This run uses the ASAP7 PDK with modified .lib files. The gates' delay, capacitance and power values were changed, so the results differ from those of the original ASAP7. The other PDK files (.lef, .gds, wire RC) are unchanged.

==> config.mk <==
export PLATFORM = asap7
export DESIGN_NAME = register_address_pointer
export DESIGN_NICKNAME = d
export VERILOG_FILES = /design/src/rtl/pwm_io_pkg.sv /design/src/rtl/address_next_calc.sv /design/src/rtl/register_address_pointer.sv
export SDC_FILE = /design/constraint.sdc
export NUM_CORES = 1
export LEC_CHECK = 0
export BC_NLDM_LIB_FILES = /design/modified/asap7sc7p5t_AO_RVT_FF_nldm_211120.lib /design/modified/asap7sc7p5t_INVBUF_RVT_FF_nldm_220122.lib /design/modified/asap7sc7p5t_OA_RVT_FF_nldm_211120.lib /design/modified/asap7sc7p5t_SIMPLE_RVT_FF_nldm_211120.lib /design/modified/asap7sc7p5t_SEQ_RVT_FF_nldm_220123.lib
export BUFFER_PORTS_ARGS = -buffer_cell BUFx2_ASAP7_75t_R
export CAP_MARGIN = 20
export CORE_AREA = 3 3 9.5 9.7
export CORNER = BC
export DETAILED_ROUTE_END_ITERATION = 7
export DIE_AREA = 0 0 12.5 12.7
export GPL_ROUTABILITY_DRIVEN = 0
export GPL_TIMING_DRIVEN = 0
export HOLD_SLACK_MARGIN = 5.0
export PLACE_DENSITY_LB_ADDON = 0.3
export SETUP_SLACK_MARGIN = 30.0
export SLEW_MARGIN = 10
export SYNTH_ARGS = -nofsm -noshare
export SYNTH_HDL_FRONTEND = slang
export SYNTH_SLANG_ARGS = --single-unit
==> constraint.sdc <==
# times in ps, capacitances in fF
create_clock -name CLK -period 380 [get_ports CLK]
set_input_delay 76 -clock CLK [delete_from_list [all_inputs] [get_ports CLK]]
set_output_delay 76 -clock CLK [all_outputs]
set_load 5 [all_outputs]
==> src/rtl/pwm_io_pkg.sv <==
// Shared encodings for the PWM IO expander serial-slave front end and register file.
package pwm_io_pkg;

    localparam logic [1:0] MODE_FIXED  = 2'b00;
    localparam logic [1:0] MODE_LINEAR = 2'b01;
    localparam logic [1:0] MODE_BANK   = 2'b10;

    localparam int REG_COUNT_DEF = 32;

    typedef enum logic [1:0] {
        IDLE = 2'd0,
        ADDR = 2'd1,
        DATA = 2'd2
    } state_t;

endpackage

==> src/rtl/address_next_calc.sv <==
// Combinational pointer advance: fixed, linear wrap at REG_COUNT, or wrap inside a BANK_SIZE window.
// Zero latency; no flow control.
module address_next_calc
    import pwm_io_pkg::*;
#(
    parameter int ADDR_WIDTH = 8,
    parameter int REG_COUNT  = REG_COUNT_DEF,
    parameter int BANK_SIZE  = 8
) (
    input  logic [ADDR_WIDTH-1:0] i_ptr,
    input  logic [1:0]            i_mode,
    output logic [ADDR_WIDTH-1:0] o_next
);

    localparam logic [ADDR_WIDTH-1:0] LOW_MASK = ADDR_WIDTH'(BANK_SIZE - 1);

    logic [ADDR_WIDTH-1:0] w_inc;
    logic                  w_at_last;

    assign w_inc     = i_ptr + ADDR_WIDTH'(1);
    assign w_at_last = 32'(i_ptr) >= 32'(REG_COUNT - 1);

    always_comb begin
        o_next = i_ptr;
        case (i_mode)
            MODE_LINEAR: o_next = w_at_last ? '0 : w_inc;
            // Bank window is a power of two, so masking keeps the upper bits and wraps the low ones.
            MODE_BANK:   o_next = (i_ptr & ~LOW_MASK) | (w_inc & LOW_MASK);
            default:     o_next = i_ptr;
        endcase
    end

endmodule

==> src/rtl/register_address_pointer.sv <==
// Register-address pointer: first byte of a transfer loads the pointer, later bytes strobe writes and advance it.
// Write strobe one cycle after byte_valid; no backpressure, every accepted event is consumed in its cycle.
module register_address_pointer
    import pwm_io_pkg::*;
#(
    parameter int ADDR_WIDTH = 8,
    parameter int REG_COUNT  = REG_COUNT_DEF,
    parameter int BANK_SIZE  = 8
) (
    input  logic                  CLK,
    input  logic                  _RST,
    input  logic                  start,
    input  logic                  stop,
    input  logic                  byte_valid,
    input  logic [7:0]            byte_data,
    input  logic                  rd_ack,
    input  logic [1:0]            mode,
    output logic [ADDR_WIDTH-1:0] addr,
    output logic                  wr_en,
    output logic [ADDR_WIDTH-1:0] wr_addr,
    output logic [7:0]            wr_data,
    output logic                  addr_err,
    output logic                  busy
);

    state_t                r_state;
    logic [ADDR_WIDTH-1:0] r_addr;
    logic                  r_wr_en;
    logic [ADDR_WIDTH-1:0] r_wr_addr;
    logic [7:0]            r_wr_data;
    logic                  r_err;
    logic                  r_busy;

    state_t                w_state_nxt;
    logic [ADDR_WIDTH-1:0] w_addr_nxt;
    logic                  w_wr_en_nxt;
    logic [ADDR_WIDTH-1:0] w_wr_addr_nxt;
    logic [7:0]            w_wr_data_nxt;
    logic                  w_err_nxt;
    logic [ADDR_WIDTH-1:0] w_ptr_adv;
    logic                  w_in_range;
    logic                  w_byte_oor;

    address_next_calc #(
        .ADDR_WIDTH (ADDR_WIDTH),
        .REG_COUNT  (REG_COUNT),
        .BANK_SIZE  (BANK_SIZE)
    ) u_next (
        .i_ptr  (r_addr),
        .i_mode (mode),
        .o_next (w_ptr_adv)
    );

    assign w_in_range = 32'(r_addr) < 32'(REG_COUNT);
    // Range check uses the whole byte so truncated high bits still flag an error.
    assign w_byte_oor = 32'(byte_data) >= 32'(REG_COUNT);

    always_ff @(posedge CLK or negedge _RST) begin
        if (!_RST) begin
            r_state   <= IDLE;
            r_addr    <= '0;
            r_wr_en   <= 1'b0;
            r_wr_addr <= '0;
            r_wr_data <= '0;
            r_err     <= 1'b0;
            r_busy    <= 1'b0;
        end else begin
            r_state   <= w_state_nxt;
            r_addr    <= w_addr_nxt;
            r_wr_en   <= w_wr_en_nxt;
            r_wr_addr <= w_wr_addr_nxt;
            r_wr_data <= w_wr_data_nxt;
            r_err     <= w_err_nxt;
            r_busy    <= (w_state_nxt != IDLE);
        end
    end

    always_comb begin
        w_state_nxt   = r_state;
        w_addr_nxt    = r_addr;
        w_wr_en_nxt   = 1'b0;
        w_wr_addr_nxt = r_wr_addr;
        w_wr_data_nxt = r_wr_data;
        w_err_nxt     = r_err;
        if (start) begin
            w_state_nxt = ADDR;
            w_err_nxt   = 1'b0;
        end else if (stop) begin
            w_state_nxt = IDLE;
        end else if (byte_valid && r_state == ADDR) begin
            w_addr_nxt  = byte_data[ADDR_WIDTH-1:0];
            w_err_nxt   = w_byte_oor;
            w_state_nxt = DATA;
        end else if (byte_valid && r_state == DATA) begin
            w_wr_addr_nxt = r_addr;
            w_wr_data_nxt = byte_data;
            w_addr_nxt    = w_ptr_adv;
            if (w_in_range) begin
                w_wr_en_nxt = 1'b1;
            end else begin
                w_err_nxt = 1'b1;
            end
        end else if (rd_ack && r_state != IDLE) begin
            // Reads after a repeated start advance from the retained pointer.
            w_addr_nxt = w_ptr_adv;
        end
    end

    assign addr     = r_addr;
    assign wr_en    = r_wr_en;
    assign wr_addr  = r_wr_addr;
    assign wr_data  = r_wr_data;
    assign addr_err = r_err;
    assign busy     = r_busy;

endmodule

==> asap7_excerpts/config.mk <==
# Excerpt of asap7/config.mk
# The design's config.mk overrides what is set with ?=.
export DONT_USE_CELLS          = *x1p*_ASAP7* *xp*_ASAP7*
export DONT_USE_CELLS          += SDF* ICG*
export MIN_ROUTING_LAYER       ?= M2
export MIN_CLK_ROUTING_LAYER   ?= M4
export MAX_ROUTING_LAYER       ?= M7
==> asap7_excerpts/tech.lef <==
# Excerpt of asap7/lef/asap7_tech_1x_201209.lef
LAYER M2
  TYPE ROUTING ;
  DIRECTION HORIZONTAL ;
  WIDTH 0.018 ;
  PITCH 0.045 0.036 ;
END M2
LAYER M3
  TYPE ROUTING ;
  DIRECTION VERTICAL ;
  PITCH 0.036 ;
  WIDTH 0.018 ;
END M3
LAYER M4
  TYPE ROUTING ;
  DIRECTION HORIZONTAL ;
  PITCH 0.048 ;
  WIDTH 0.024 ;
END M4
LAYER M5
  TYPE ROUTING ;
  DIRECTION VERTICAL ;
  PITCH 0.048 ;
  WIDTH 0.024 ;
END M5
LAYER M6
  TYPE ROUTING ;
  DIRECTION HORIZONTAL ;
  PITCH 0.064 ;
  WIDTH 0.032 ;
END M6
LAYER M7
  TYPE ROUTING ;
  DIRECTION VERTICAL ;
  PITCH 0.064 ;
  WIDTH 0.032 ;
  TYPE ROUTING ;
  DIRECTION VERTICAL ;
END M7
# Excerpt of asap7/lef/asap7sc7p5t_28_R_1x_220121a.lef
SITE asap7sc7p5t
  CLASS CORE ;
  SIZE 0.054 BY 0.270 ;
END asap7sc7p5t
==> asap7_excerpts/setRC.tcl <==
# Excerpt of asap7/setRC.tcl
# Resistance in kohm and capacitance in fF, per um of wire. Final timing uses extracted values instead.
set_layer_rc -layer M2 -resistance 4.62311E-02 -capacitance 1.84542E-01
set_layer_rc -layer M3 -resistance 3.63251E-02 -capacitance 1.53955E-01
set_layer_rc -layer M4 -resistance 2.03083E-02 -capacitance 1.89434E-01
set_layer_rc -layer M5 -resistance 1.93005E-02 -capacitance 1.71593E-01
set_layer_rc -layer M6 -resistance 1.18619E-02 -capacitance 1.76146E-01
set_layer_rc -layer M7 -resistance 1.25311E-02 -capacitance 1.47030E-01
set_wire_rc -signal -resistance 3.23151E-02 -capacitance 1.73323E-01
set_wire_rc -clock -resistance 5.13971E-02 -capacitance 1.44549E-01
==> asap7_excerpts/modified/cells.lib <==
/* modified .lib: these are not the original PDK's values */
/* Excerpt of the modified library that the flow read. It holds, for a selection of cell families,
   the type with the most instances after synthesis. Some cells of the worst setup path after
   synthesis are included. Some of that path's arcs have their delay table, with only the index
   points near the path's slews and loads. The other tables are samples, cut to their first index
   points. All files have the units and conditions of the first. Everything else is left out. */
/* /design/modified/asap7sc7p5t_AO_RVT_FF_nldm_211120.lib (modified) */
library (asap7sc7p5t_AO_RVT_FF_nldm_211120) {
  delay_model : table_lookup;
  capacitive_load_unit (1,ff);
  leakage_power_unit : "1pW";
  time_unit : "1ps";
  voltage_unit : "1V";
  nom_voltage : 0.77;
  lu_table_template (delay_template_7x7_x1) {
    variable_1 : input_net_transition;
    variable_2 : total_output_net_capacitance;
  }
  cell (AO21x1_ASAP7_75t_R) {
    area : 0.08748;
    leakage_power () {
      value : 181.253;
    }
    pin (Y) {
      direction : output;
      function : "(A1 * A2) + (B)";
      timing () {
        related_pin : "A1";
        timing_sense : positive_unate;
        timing_type : combinational;
        cell_rise (delay_template_7x7_x1) {
          index_1 ("5, 10, 20");
          index_2 ("0.72, 1.44");
          values ( \
            "20.181, 23.904", \
            "21.618, 25.347", \
            "23.9971, 27.7944" \
          );
        }
      }
    }
    pin (A1) {
      direction : input;
      capacitance : 0.694409;
    }
    pin (A2) {
      direction : input;
      capacitance : 0.710274;
    }
    pin (B) {
      direction : input;
      capacitance : 0.710599;
    }
  }
}
/* /design/modified/asap7sc7p5t_INVBUF_RVT_FF_nldm_220122.lib (modified) */
library (asap7sc7p5t_INVBUF_RVT_FF_nldm_211120) {
  lu_table_template (delay_template_7x7_x1) {
    variable_1 : input_net_transition;
    variable_2 : total_output_net_capacitance;
  }
  power_lut_template (power_template_7x7_x1) {
    variable_1 : input_transition_time;
    variable_2 : total_output_net_capacitance;
  }
  cell (BUFx2_ASAP7_75t_R) {
    area : 0.0729;
    leakage_power () {
      value : 170.478;
    }
    pin (Y) {
      direction : output;
      function : "A";
      timing () {
        related_pin : "A";
        timing_sense : positive_unate;
        timing_type : combinational;
        cell_rise (delay_template_7x7_x1) {
          index_1 ("20, 40");
          index_2 ("2.88, 5.76, 11.52, 23.04");
          values ( \
            "24.8323, 30.0716, 40.0012, 59.5359", \
            "29.6755, 34.9321, 44.9564, 64.4997" \
          );
        }
      }
    }
    pin (A) {
      direction : input;
      capacitance : 0.675139;
    }
  }
  cell (BUFx3_ASAP7_75t_R) {
    area : 0.08748;
    pin (Y) {
      direction : output;
      function : "A";
      timing () {
        related_pin : "A";
        timing_sense : positive_unate;
        timing_type : combinational;
        cell_rise (delay_template_7x7_x1) {
          index_1 ("40, 80");
          index_2 ("5.76, 11.52");
          values ( \
            "30.7974, 37.6536", \
            "36.9522, 43.8345" \
          );
        }
      }
    }
    pin (A) {
      direction : input;
      capacitance : 0.81141;
    }
  }
  cell (INVx1_ASAP7_75t_R) {
    area : 0.04374;
    leakage_power () {
      value : 76.3219;
    }
    pin (Y) {
      direction : output;
      function : "!A";
      timing () {
        related_pin : "A";
        timing_sense : negative_unate;
        timing_type : combinational;
        cell_rise (delay_template_7x7_x1) {
          index_1 ("40, 80");
          index_2 ("0.72, 1.44, 2.88, 5.76");
          values ( \
            "12.2776, 16.3094, 22.7271, 32.4451", \
            "16.502, 22.0376, 30.5927, 43.6755" \
          );
        }
      }
      internal_power () {
        related_pin : "A";
        rise_power (power_template_7x7_x1) {
          index_1 ("5, 10, 20");
          index_2 ("0.72, 1.44, 2.88");
          values ( \
            "0.142064, 0.146313, 0.149799", \
            "0.136783, 0.13934, 0.141928", \
            "0.138628, 0.139627, 0.14046" \
          );
        }
      }
    }
    pin (A) {
      direction : input;
      capacitance : 0.765762;
    }
  }
}
/* /design/modified/asap7sc7p5t_OA_RVT_FF_nldm_211120.lib (modified) */
library (asap7sc7p5t_OA_RVT_FF_nldm_211120) {
  lu_table_template (delay_template_7x7_x1) {
    variable_1 : input_net_transition;
    variable_2 : total_output_net_capacitance;
  }
  power_lut_template (power_template_7x7_x1) {
    variable_1 : input_transition_time;
    variable_2 : total_output_net_capacitance;
  }
  cell (OA21x2_ASAP7_75t_R) {
    area : 0.10206;
    leakage_power () {
      value : 303.086;
    }
    pin (Y) {
      direction : output;
      function : "(A1 * B) + (A2 * B)";
      timing () {
        related_pin : "A1";
        timing_sense : positive_unate;
        timing_type : combinational;
        cell_rise (delay_template_7x7_x1) {
          index_1 ("5, 10, 20");
          index_2 ("1.44, 2.88, 5.76");
          values ( \
            "19.8829, 23.1, 28.6104", \
            "21.7408, 24.9586, 30.4648", \
            "25.3028, 28.4875, 33.9825" \
          );
        }
      }
      internal_power () {
        related_pin : "B";
        when : "(!A1 * A2)";
        rise_power (power_template_7x7_x1) {
          index_1 ("5, 10");
          index_2 ("1.44, 2.88, 5.76");
          values ( \
            "0.276375, 0.289165, 0.303418", \
            "0.268865, 0.280806, 0.295816" \
          );
        }
      }
    }
    pin (A1) {
      direction : input;
      capacitance : 0.537971;
    }
    pin (A2) {
      direction : input;
      capacitance : 0.564186;
    }
    pin (B) {
      direction : input;
      capacitance : 0.553599;
    }
  }
}
/* /design/modified/asap7sc7p5t_SIMPLE_RVT_FF_nldm_211120.lib (modified) */
library (asap7sc7p5t_SIMPLE_RVT_FF_nldm_250407) {
  lu_table_template (delay_template_7x7) {
    variable_1 : input_net_transition;
    variable_2 : total_output_net_capacitance;
  }
  cell (AND2x2_ASAP7_75t_R) {
    area : 0.08748;
    cell_leakage_power : 113.323;
    leakage_power () {
      value : 113.323;
    }
    pin (Y) {
      direction : output;
      function : "(A * B)";
      timing () {
        related_pin : "A";
        timing_sense : positive_unate;
        timing_type : combinational;
        cell_rise (delay_template_7x7) {
          index_1 ("20, 40");
          index_2 ("1.44, 2.88");
          values ( \
            "27.9892, 32.0482", \
            "32.0329, 36.172" \
          );
        }
      }
    }
    pin (A) {
      direction : input;
      capacitance : 0.695598;
    }
    pin (B) {
      direction : input;
      capacitance : 0.709724;
    }
  }
  cell (AND4x1_ASAP7_75t_R) {
    area : 0.10206;
    pin (Y) {
      direction : output;
      function : "(A * B * C * D)";
      timing () {
        related_pin : "C";
        timing_sense : positive_unate;
        timing_type : combinational;
        cell_rise (delay_template_7x7) {
          index_1 ("20, 40");
          index_2 ("2.88, 5.76, 11.52");
          values ( \
            "50.1146, 63.6483, 88.6572", \
            "53.977, 67.6973, 92.8347" \
          );
        }
      }
    }
    pin (A) {
      direction : input;
      capacitance : 0.808836;
    }
    pin (B) {
      direction : input;
      capacitance : 0.755047;
    }
    pin (C) {
      direction : input;
      capacitance : 0.752897;
    }
    pin (D) {
      direction : input;
      capacitance : 0.774969;
    }
  }
  cell (NAND2x1_ASAP7_75t_R) {
    area : 0.08748;
    cell_leakage_power : 102.232;
    leakage_power () {
      value : 102.232;
    }
    pin (Y) {
      direction : output;
      function : "(!A) + (!B)";
      timing () {
        related_pin : "A";
        timing_sense : negative_unate;
        timing_type : combinational;
        cell_rise (delay_template_7x7) {
          index_1 ("5, 10");
          index_2 ("0.72, 1.44, 2.88");
          values ( \
            "8.68553, 10.9281, 15.2872", \
            "10.5213, 12.7772, 17.166" \
          );
        }
      }
    }
    pin (A) {
      direction : input;
      capacitance : 1.13293;
    }
    pin (B) {
      direction : input;
      capacitance : 1.13458;
    }
  }
  cell (NOR2x1_ASAP7_75t_R) {
    area : 0.08748;
    cell_leakage_power : 122.481;
    leakage_power () {
      value : 122.481;
    }
    pin (Y) {
      direction : output;
      function : "(!A * !B)";
      timing () {
        related_pin : "A";
        timing_sense : negative_unate;
        timing_type : combinational;
        cell_rise (delay_template_7x7) {
          index_1 ("5, 10, 20");
          index_2 ("0.72, 1.44");
          values ( \
            "9.88478, 12.6369", \
            "11.6603, 14.5002", \
            "13.9477, 17.3337" \
          );
        }
      }
    }
    pin (A) {
      direction : input;
      capacitance : 1.24196;
    }
    pin (B) {
      direction : input;
      capacitance : 1.25878;
    }
  }
  cell (OR3x1_ASAP7_75t_R) {
    area : 0.08748;
    cell_leakage_power : 147.798;
    leakage_power () {
      value : 147.798;
    }
    pin (Y) {
      direction : output;
      function : "(A) + (B) + (C)";
      timing () {
        related_pin : "A";
        timing_sense : positive_unate;
        timing_type : combinational;
        cell_rise (delay_template_7x7) {
          index_1 ("5, 10, 20");
          index_2 ("0.72, 1.44");
          values ( \
            "15.877, 19.1851", \
            "18.1136, 21.4259", \
            "21.1686, 24.5286" \
          );
        }
      }
    }
    pin (A) {
      direction : input;
      capacitance : 0.843267;
    }
    pin (B) {
      direction : input;
      capacitance : 0.791011;
    }
    pin (C) {
      direction : input;
      capacitance : 0.833686;
    }
  }
  cell (TIEHIx1_ASAP7_75t_R) {
    area : 0.04374;
    cell_leakage_power : 1.26268;
    leakage_power () {
      value : 1.26268;
    }
    pin (H) {
      direction : output;
      function : "1";
    }
  }
  cell (XOR2x2_ASAP7_75t_R) {
    area : 0.16038;
    cell_leakage_power : 241.312;
    leakage_power () {
      value : 241.312;
    }
    pin (Y) {
      direction : output;
      function : "(A * !B) + (!A * B)";
      timing () {
        related_pin : "A";
        timing_sense : non_unate;
        timing_type : combinational;
        cell_rise (delay_template_7x7) {
          index_1 ("5, 10, 20");
          index_2 ("1.44, 2.88");
          values ( \
            "39.9005, 44.3661", \
            "42.4351, 46.9078", \
            "46.843, 51.3194" \
          );
        }
      }
    }
    pin (A) {
      direction : input;
      capacitance : 0.995826;
    }
    pin (B) {
      direction : input;
      capacitance : 1.08174;
    }
  }
}
/* /design/modified/asap7sc7p5t_SEQ_RVT_FF_nldm_220123.lib (modified) */
library (asap7sc7p5t_SEQ_RVT_FF_nldm_220123) {
  lu_table_template (delay_template_7x7) {
    variable_1 : input_net_transition;
    variable_2 : total_output_net_capacitance;
  }
  power_lut_template (passive_power_template_7x1) {
    variable_1 : input_transition_time;
  }
  cell (DFFASRHQNx1_ASAP7_75t_R) {
    area : 0.37908;
    leakage_power () {
      value : 356.555;
    }
    pin (QN) {
      direction : output;
      function : "IQN";
      timing () {
        related_pin : "CLK";
        timing_sense : non_unate;
        timing_type : rising_edge;
        cell_fall (delay_template_7x7) {
          index_1 ("5, 10");
          index_2 ("1.44, 2.88, 5.76");
          values ( \
            "74.4109, 86.0321, 103.757", \
            "77.2393, 88.8619, 106.582" \
          );
        }
      }
    }
    pin (CLK) {
      direction : input;
      capacitance : 0.56353;
      internal_power () {
        when : "(!D * !RESETN * !SETN * !QN)";
        rise_power (passive_power_template_7x1) {
          index_1 ("5, 10, 20");
          values ( \
            "0.38133, 0.375812, 0.370468" \
          );
        }
      }
    }
    pin (D) {
      direction : input;
      capacitance : 0.69824;
    }
    pin (RESETN) {
      direction : input;
      capacitance : 0.899258;
    }
    pin (SETN) {
      direction : input;
      capacitance : 1.3042;
    }
    ff (IQN,IQNN) {
      clear : "!SETN";
      clocked_on : "CLK";
      next_state : "!D";
      preset : "!RESETN";
    }
  }
}
# results with the modified .lib
# The excerpt's cells in the synthesized netlist
# cell_type n total_area_um2
set synth_cells_by_type {}
lappend synth_cells_by_type {INVx1 33 1.443}
lappend synth_cells_by_type {DFFASRHQNx1 29 10.993}
lappend synth_cells_by_type {OA21x2 13 1.327}
lappend synth_cells_by_type {AO21x1 12 1.050}
lappend synth_cells_by_type {NAND2x1 10 0.875}
lappend synth_cells_by_type {AND2x2 9 0.787}
lappend synth_cells_by_type {OR3x1 5 0.437}
lappend synth_cells_by_type {NOR2x1 4 0.350}
lappend synth_cells_by_type {BUFx2 3 0.219}
lappend synth_cells_by_type {XOR2x2 1 0.160}
lappend synth_cells_by_type {AND4x1 1 0.102}
lappend synth_cells_by_type {BUFx3 1 0.087}
lappend synth_cells_by_type {TIEHIx1 1 0.044}
lappend synth_cells_by_type {{other types (16)} 29 3.485}
lappend synth_cells_by_type {total 151 21.360}

# Slew, load and delay along the worst setup path after synthesis
# OpenSTA, ideal clock, no wires.
dict set report synth_launch {
  path_type {register to register}
  launch_clock_arrival_ps 0.0
}
# cell_type pins edge_in_out input_transition_ps load_fF arc_delay_ps
set synth_arcs {}
lappend synth_arcs {DFFASRHQNx1 {CLK to QN} {rise to fall} 0.0 5.33 98.3}
lappend synth_arcs {INVx1 {A to Y} {fall to rise} 70.8 2.84 28.5}
lappend synth_arcs {AND4x1 {C to Y} {rise to rise} 35.2 5.06 63.4}
lappend synth_arcs {BUFx3 {A to Y} {rise to rise} 58.9 10.45 39.3}
lappend synth_arcs {BUFx2 {A to Y} {rise to rise} 31.7 5.77 32.9}
lappend synth_arcs {AND2x2 {A to Y} {rise to rise} 26.3 0.70 27.1}
dict set report synth_capture {
  arrival_time_ps 289.6
  t_required_ps 352.4
  slack_ps 62.7
}

# results with the modified .lib
==> summary.md <==
| Metric | Value |
|---|---|
| Outcome | finished, final reports clean |
| Comb pwr share | 38.6% |
| Main synth FF type | DFFASRHQNx1 |
| Final worst setup slack | 43.3 ps |
| PortBufs | 42 |
| Global-route wire length before repair | 751 um |
| Max Slew Vio Count | 0 |
| Total Routing Usage GR | 3.79% |
| Clock network fraction of total power | 19.5% |
| Critical path class | reg2reg |
| Seq pwr share | 41.9% |
| Antenna-violating nets left | 0 |
| Layout cell share with drive strength beyond 1 | 38.7% |
| Internal power | 217 uW |
| Slew @ Worst Pin | 126 ps |
| Netlist cell types | 29 |
| Max Clk Rate | 2.97 GHz |
| Worst R2R End | wr_en |
| Worst-case reg-to-reg path depth | 4 |
| Mapped Cells | 151 |
| Routed len/inst | 1.76 um |
| Clock sink total | 29 |
| Level count of the clock H-tree | 2 |
| RSZ-0062 raised after global routing | false |
| Initial Util | 53.5% |
| Via count | 1627 |
| Most frequent cells after synthesis | INVx1, DFFASRHQNx1, OA21x2, AO21x1 |
| CTS root buf | BUFx2 |
| Switching portion of total power | 40.5% |
| Critical Path Start | r_state[0] |
| Grt M4 use | 3.01% |
| Io pins | 43 |
| Iter 0 DRT Violations | 41 |
| Seq/Total Area, Yosys | 51.5% |
| Max Buffers Root-to-Sink | 2 |
| Placeable Area | 39.9 um^2 |
| Remaining DRCs | 0 |
| Area share of the leading cell type in the synthesized netlist | 51.5% |
| CP arrival | 364 ps |
| Slack of the worst reg-to-reg path | 43 ps |
| TritonRoute pass-1 iters | 3 |
| Worst Clk Skew | 3.71 ps |
| Die X | 12.5 um |
| Clock latency on the worst-skew pair | 49 ps |
| Maximum VDD drop | 0.00358 V |
| Cts hold-fix bufs | 0 |
| Rows | 23 |
| Area growth syn-to-layout | 30.0% |
| DP HPWL | 404 um |
| CP startpoint kind | flip-flop |
| Top cells by area, synth | DFFASRHQNx1, INVx1, OA21x2, AO32x1, AO21x1 |
| Clk slew on worst S/H paths | 26 ps |
| Grt peak-use layer | M3 |
| Post-cts resize count | 0 |
| Die area | 159 um^2 |
| Setup Viol. Count Final | 0 |
| Syn. warnings | 1 |
| Antenna cell count | 0 |
| CP Capture Type | flip-flop |
| Min Clock Period, post-route | 337 ps |
| Worst path bufs/invs | 2 |
| Max-cap violations | 0 |
| R2r startpoint | r_state[0] |
| Slowest cell on the critical path | DFFASRHQNx1 |
| Post-synth top area cell | DFFASRHQNx1 |
| Crit path max fanout | 10 |
| Syn_area_per_cell | 0.141 um^2 |
| Worst slew margin | 60.7% |
| Pwr Total | 365 uW |
| Crit. path cell count | 4 |
| WL final | 487 um |
| Power Dens Cells | 13100 nW/um^2 |
| Synthesized area | 21.4 um^2 |
| CTS tree | built |
| Die H | 12.7 um |
| Pre-CTS setup slack | 39.5 ps |
| CP top delay family | flip-flops |
| Top-count cell post-synth | INVx1 |
| Switching power | 148 uW |
| Vias/cell | 5.89 |
| Setup TNS Final | 0 ps |
| Nets | 246 |
| Pleak | 0.0257 uW |
| Fill cells | 230 |
| Critical path's largest stage delay | 121 ps |
| GRT overflow | 0 |
| Fin. Hold Viols | 0 |
| Async SR Flop Fraction | 100% |
| Post-layout util | 69.6% |
| Post-synthesis register bit count | 29 |
| Period utilisation layout | 88.6% |
| Required time worst endpoint | 407 ps |
| Number of global-route vias before repair | 1472 |
| Hold/Removal Path Class | in2async |
| Post-CTS Setup Inserts | 0 |
| Worst Setup EP | wr_en |
| CP Cell Sequence | AND4x1 > BUFx3 > BUFx2 > AND2x2 |
| M2 Track Usage GR | 6.86% |
| Routing usage on M3 | 7.16% |
| Largest net degree at the start of global routing | 30 |
| CTS buffer count | 5 |
==> flip-flops by register name (all words and copies together) (netlist names) <==
| signal | count |
|---|---|
| addr | 8 |
| wr_addr | 8 |
| wr_data | 8 |
| r_state | 2 |
| addr_err | 1 |
| busy | 1 |
| wr_en | 1 |
==> metal layers <==
layer	part of all wire (%)	routed length [um]
M3	46	224
M4	16	77
M2	31	151
M7	0	0
M5	6.8	33
M6	0	0
==> cells by family (layout without fill, tap and decap cells) <==
kind of cell,count (synthesis),after routing,synth area share [%]
flip-flops,29,29,51.5
buffers and inverters,38,89,8.46
AO/OA/AOI/OAI,44,44,22.3
other,1,29,0.205
AND/OR/NAND/NOR,38,38,16.9
XOR/XNOR,1,1,0.751
==> power groups by stage <==
stage / Sequential [uW] / Clock (uW) / Combinational [uW]
after CTS: 153 / 72.1 / 143
final: 153 / 71.1 / 141
after floorplan: 153 / 0 / 104
after detailed placement: 157 / 0 / 142
after global placement: 156 / 0 / 141
after global routing: 155 / 76.1 / 148
==> how the worst min path moves through the flow <==
| stage | end | depth (start not counted) |
|---|---|---|
| 3_5_place_dp | wr_addr[1] | 2 |
| 4_1_cts | wr_addr[4] | 1 |
| 5_1_grt | wr_addr[2] | 1 |
| 2_1_floorplan | addr[0] | 0 |
| 6_report | wr_addr[4] | 1 |
| 3_3_place_gp | wr_addr[1] | 2 |
==> final cells by class <==
class | instances | area, um^2 | area share (%)
sequential | 29 | 11.0 | 39.6
multi-input combinational | 83 | 8.51 | 30.7
timing repair buffer | 44 | 3.24 | 11.7
inverter | 34 | 1.50 | 5.41
tap | 46 | 1.34 | 4.83
tie | 29 | 1.27 | 4.57
clock buffer | 7 | 0.612 | 2.20
buffer | 4 | 0.306 | 1.10
==> stage by stage <==
stage          instance area (um^2)  hold WS (ps)  std cells
2_1_floorplan                  22.6          44.9        179
3_3_place_gp                   27.0          78.2        267
3_5_place_dp                   27.0          78.4        267
4_1_cts                        27.6          23.9        274
5_1_grt                        27.8          22.9        276
6_report                       27.8          23.3        276
==> layout by cell type (no fill, tap or decap), types with 2 or more instances in the layout <==
cell          n
NOR2x1        4
AND2x2        9
AO32x1       10
NAND2x1      10
TIEHIx1      29
BUFx2        51
BUFx3         3
DFFASRHQNx1  29
OR2x2         3
INVx1        33
OA211x2       2
OR3x1         5
OR5x1         2
AO21x1       12
OA21x2       13
(Power assumes the default switching activity.)
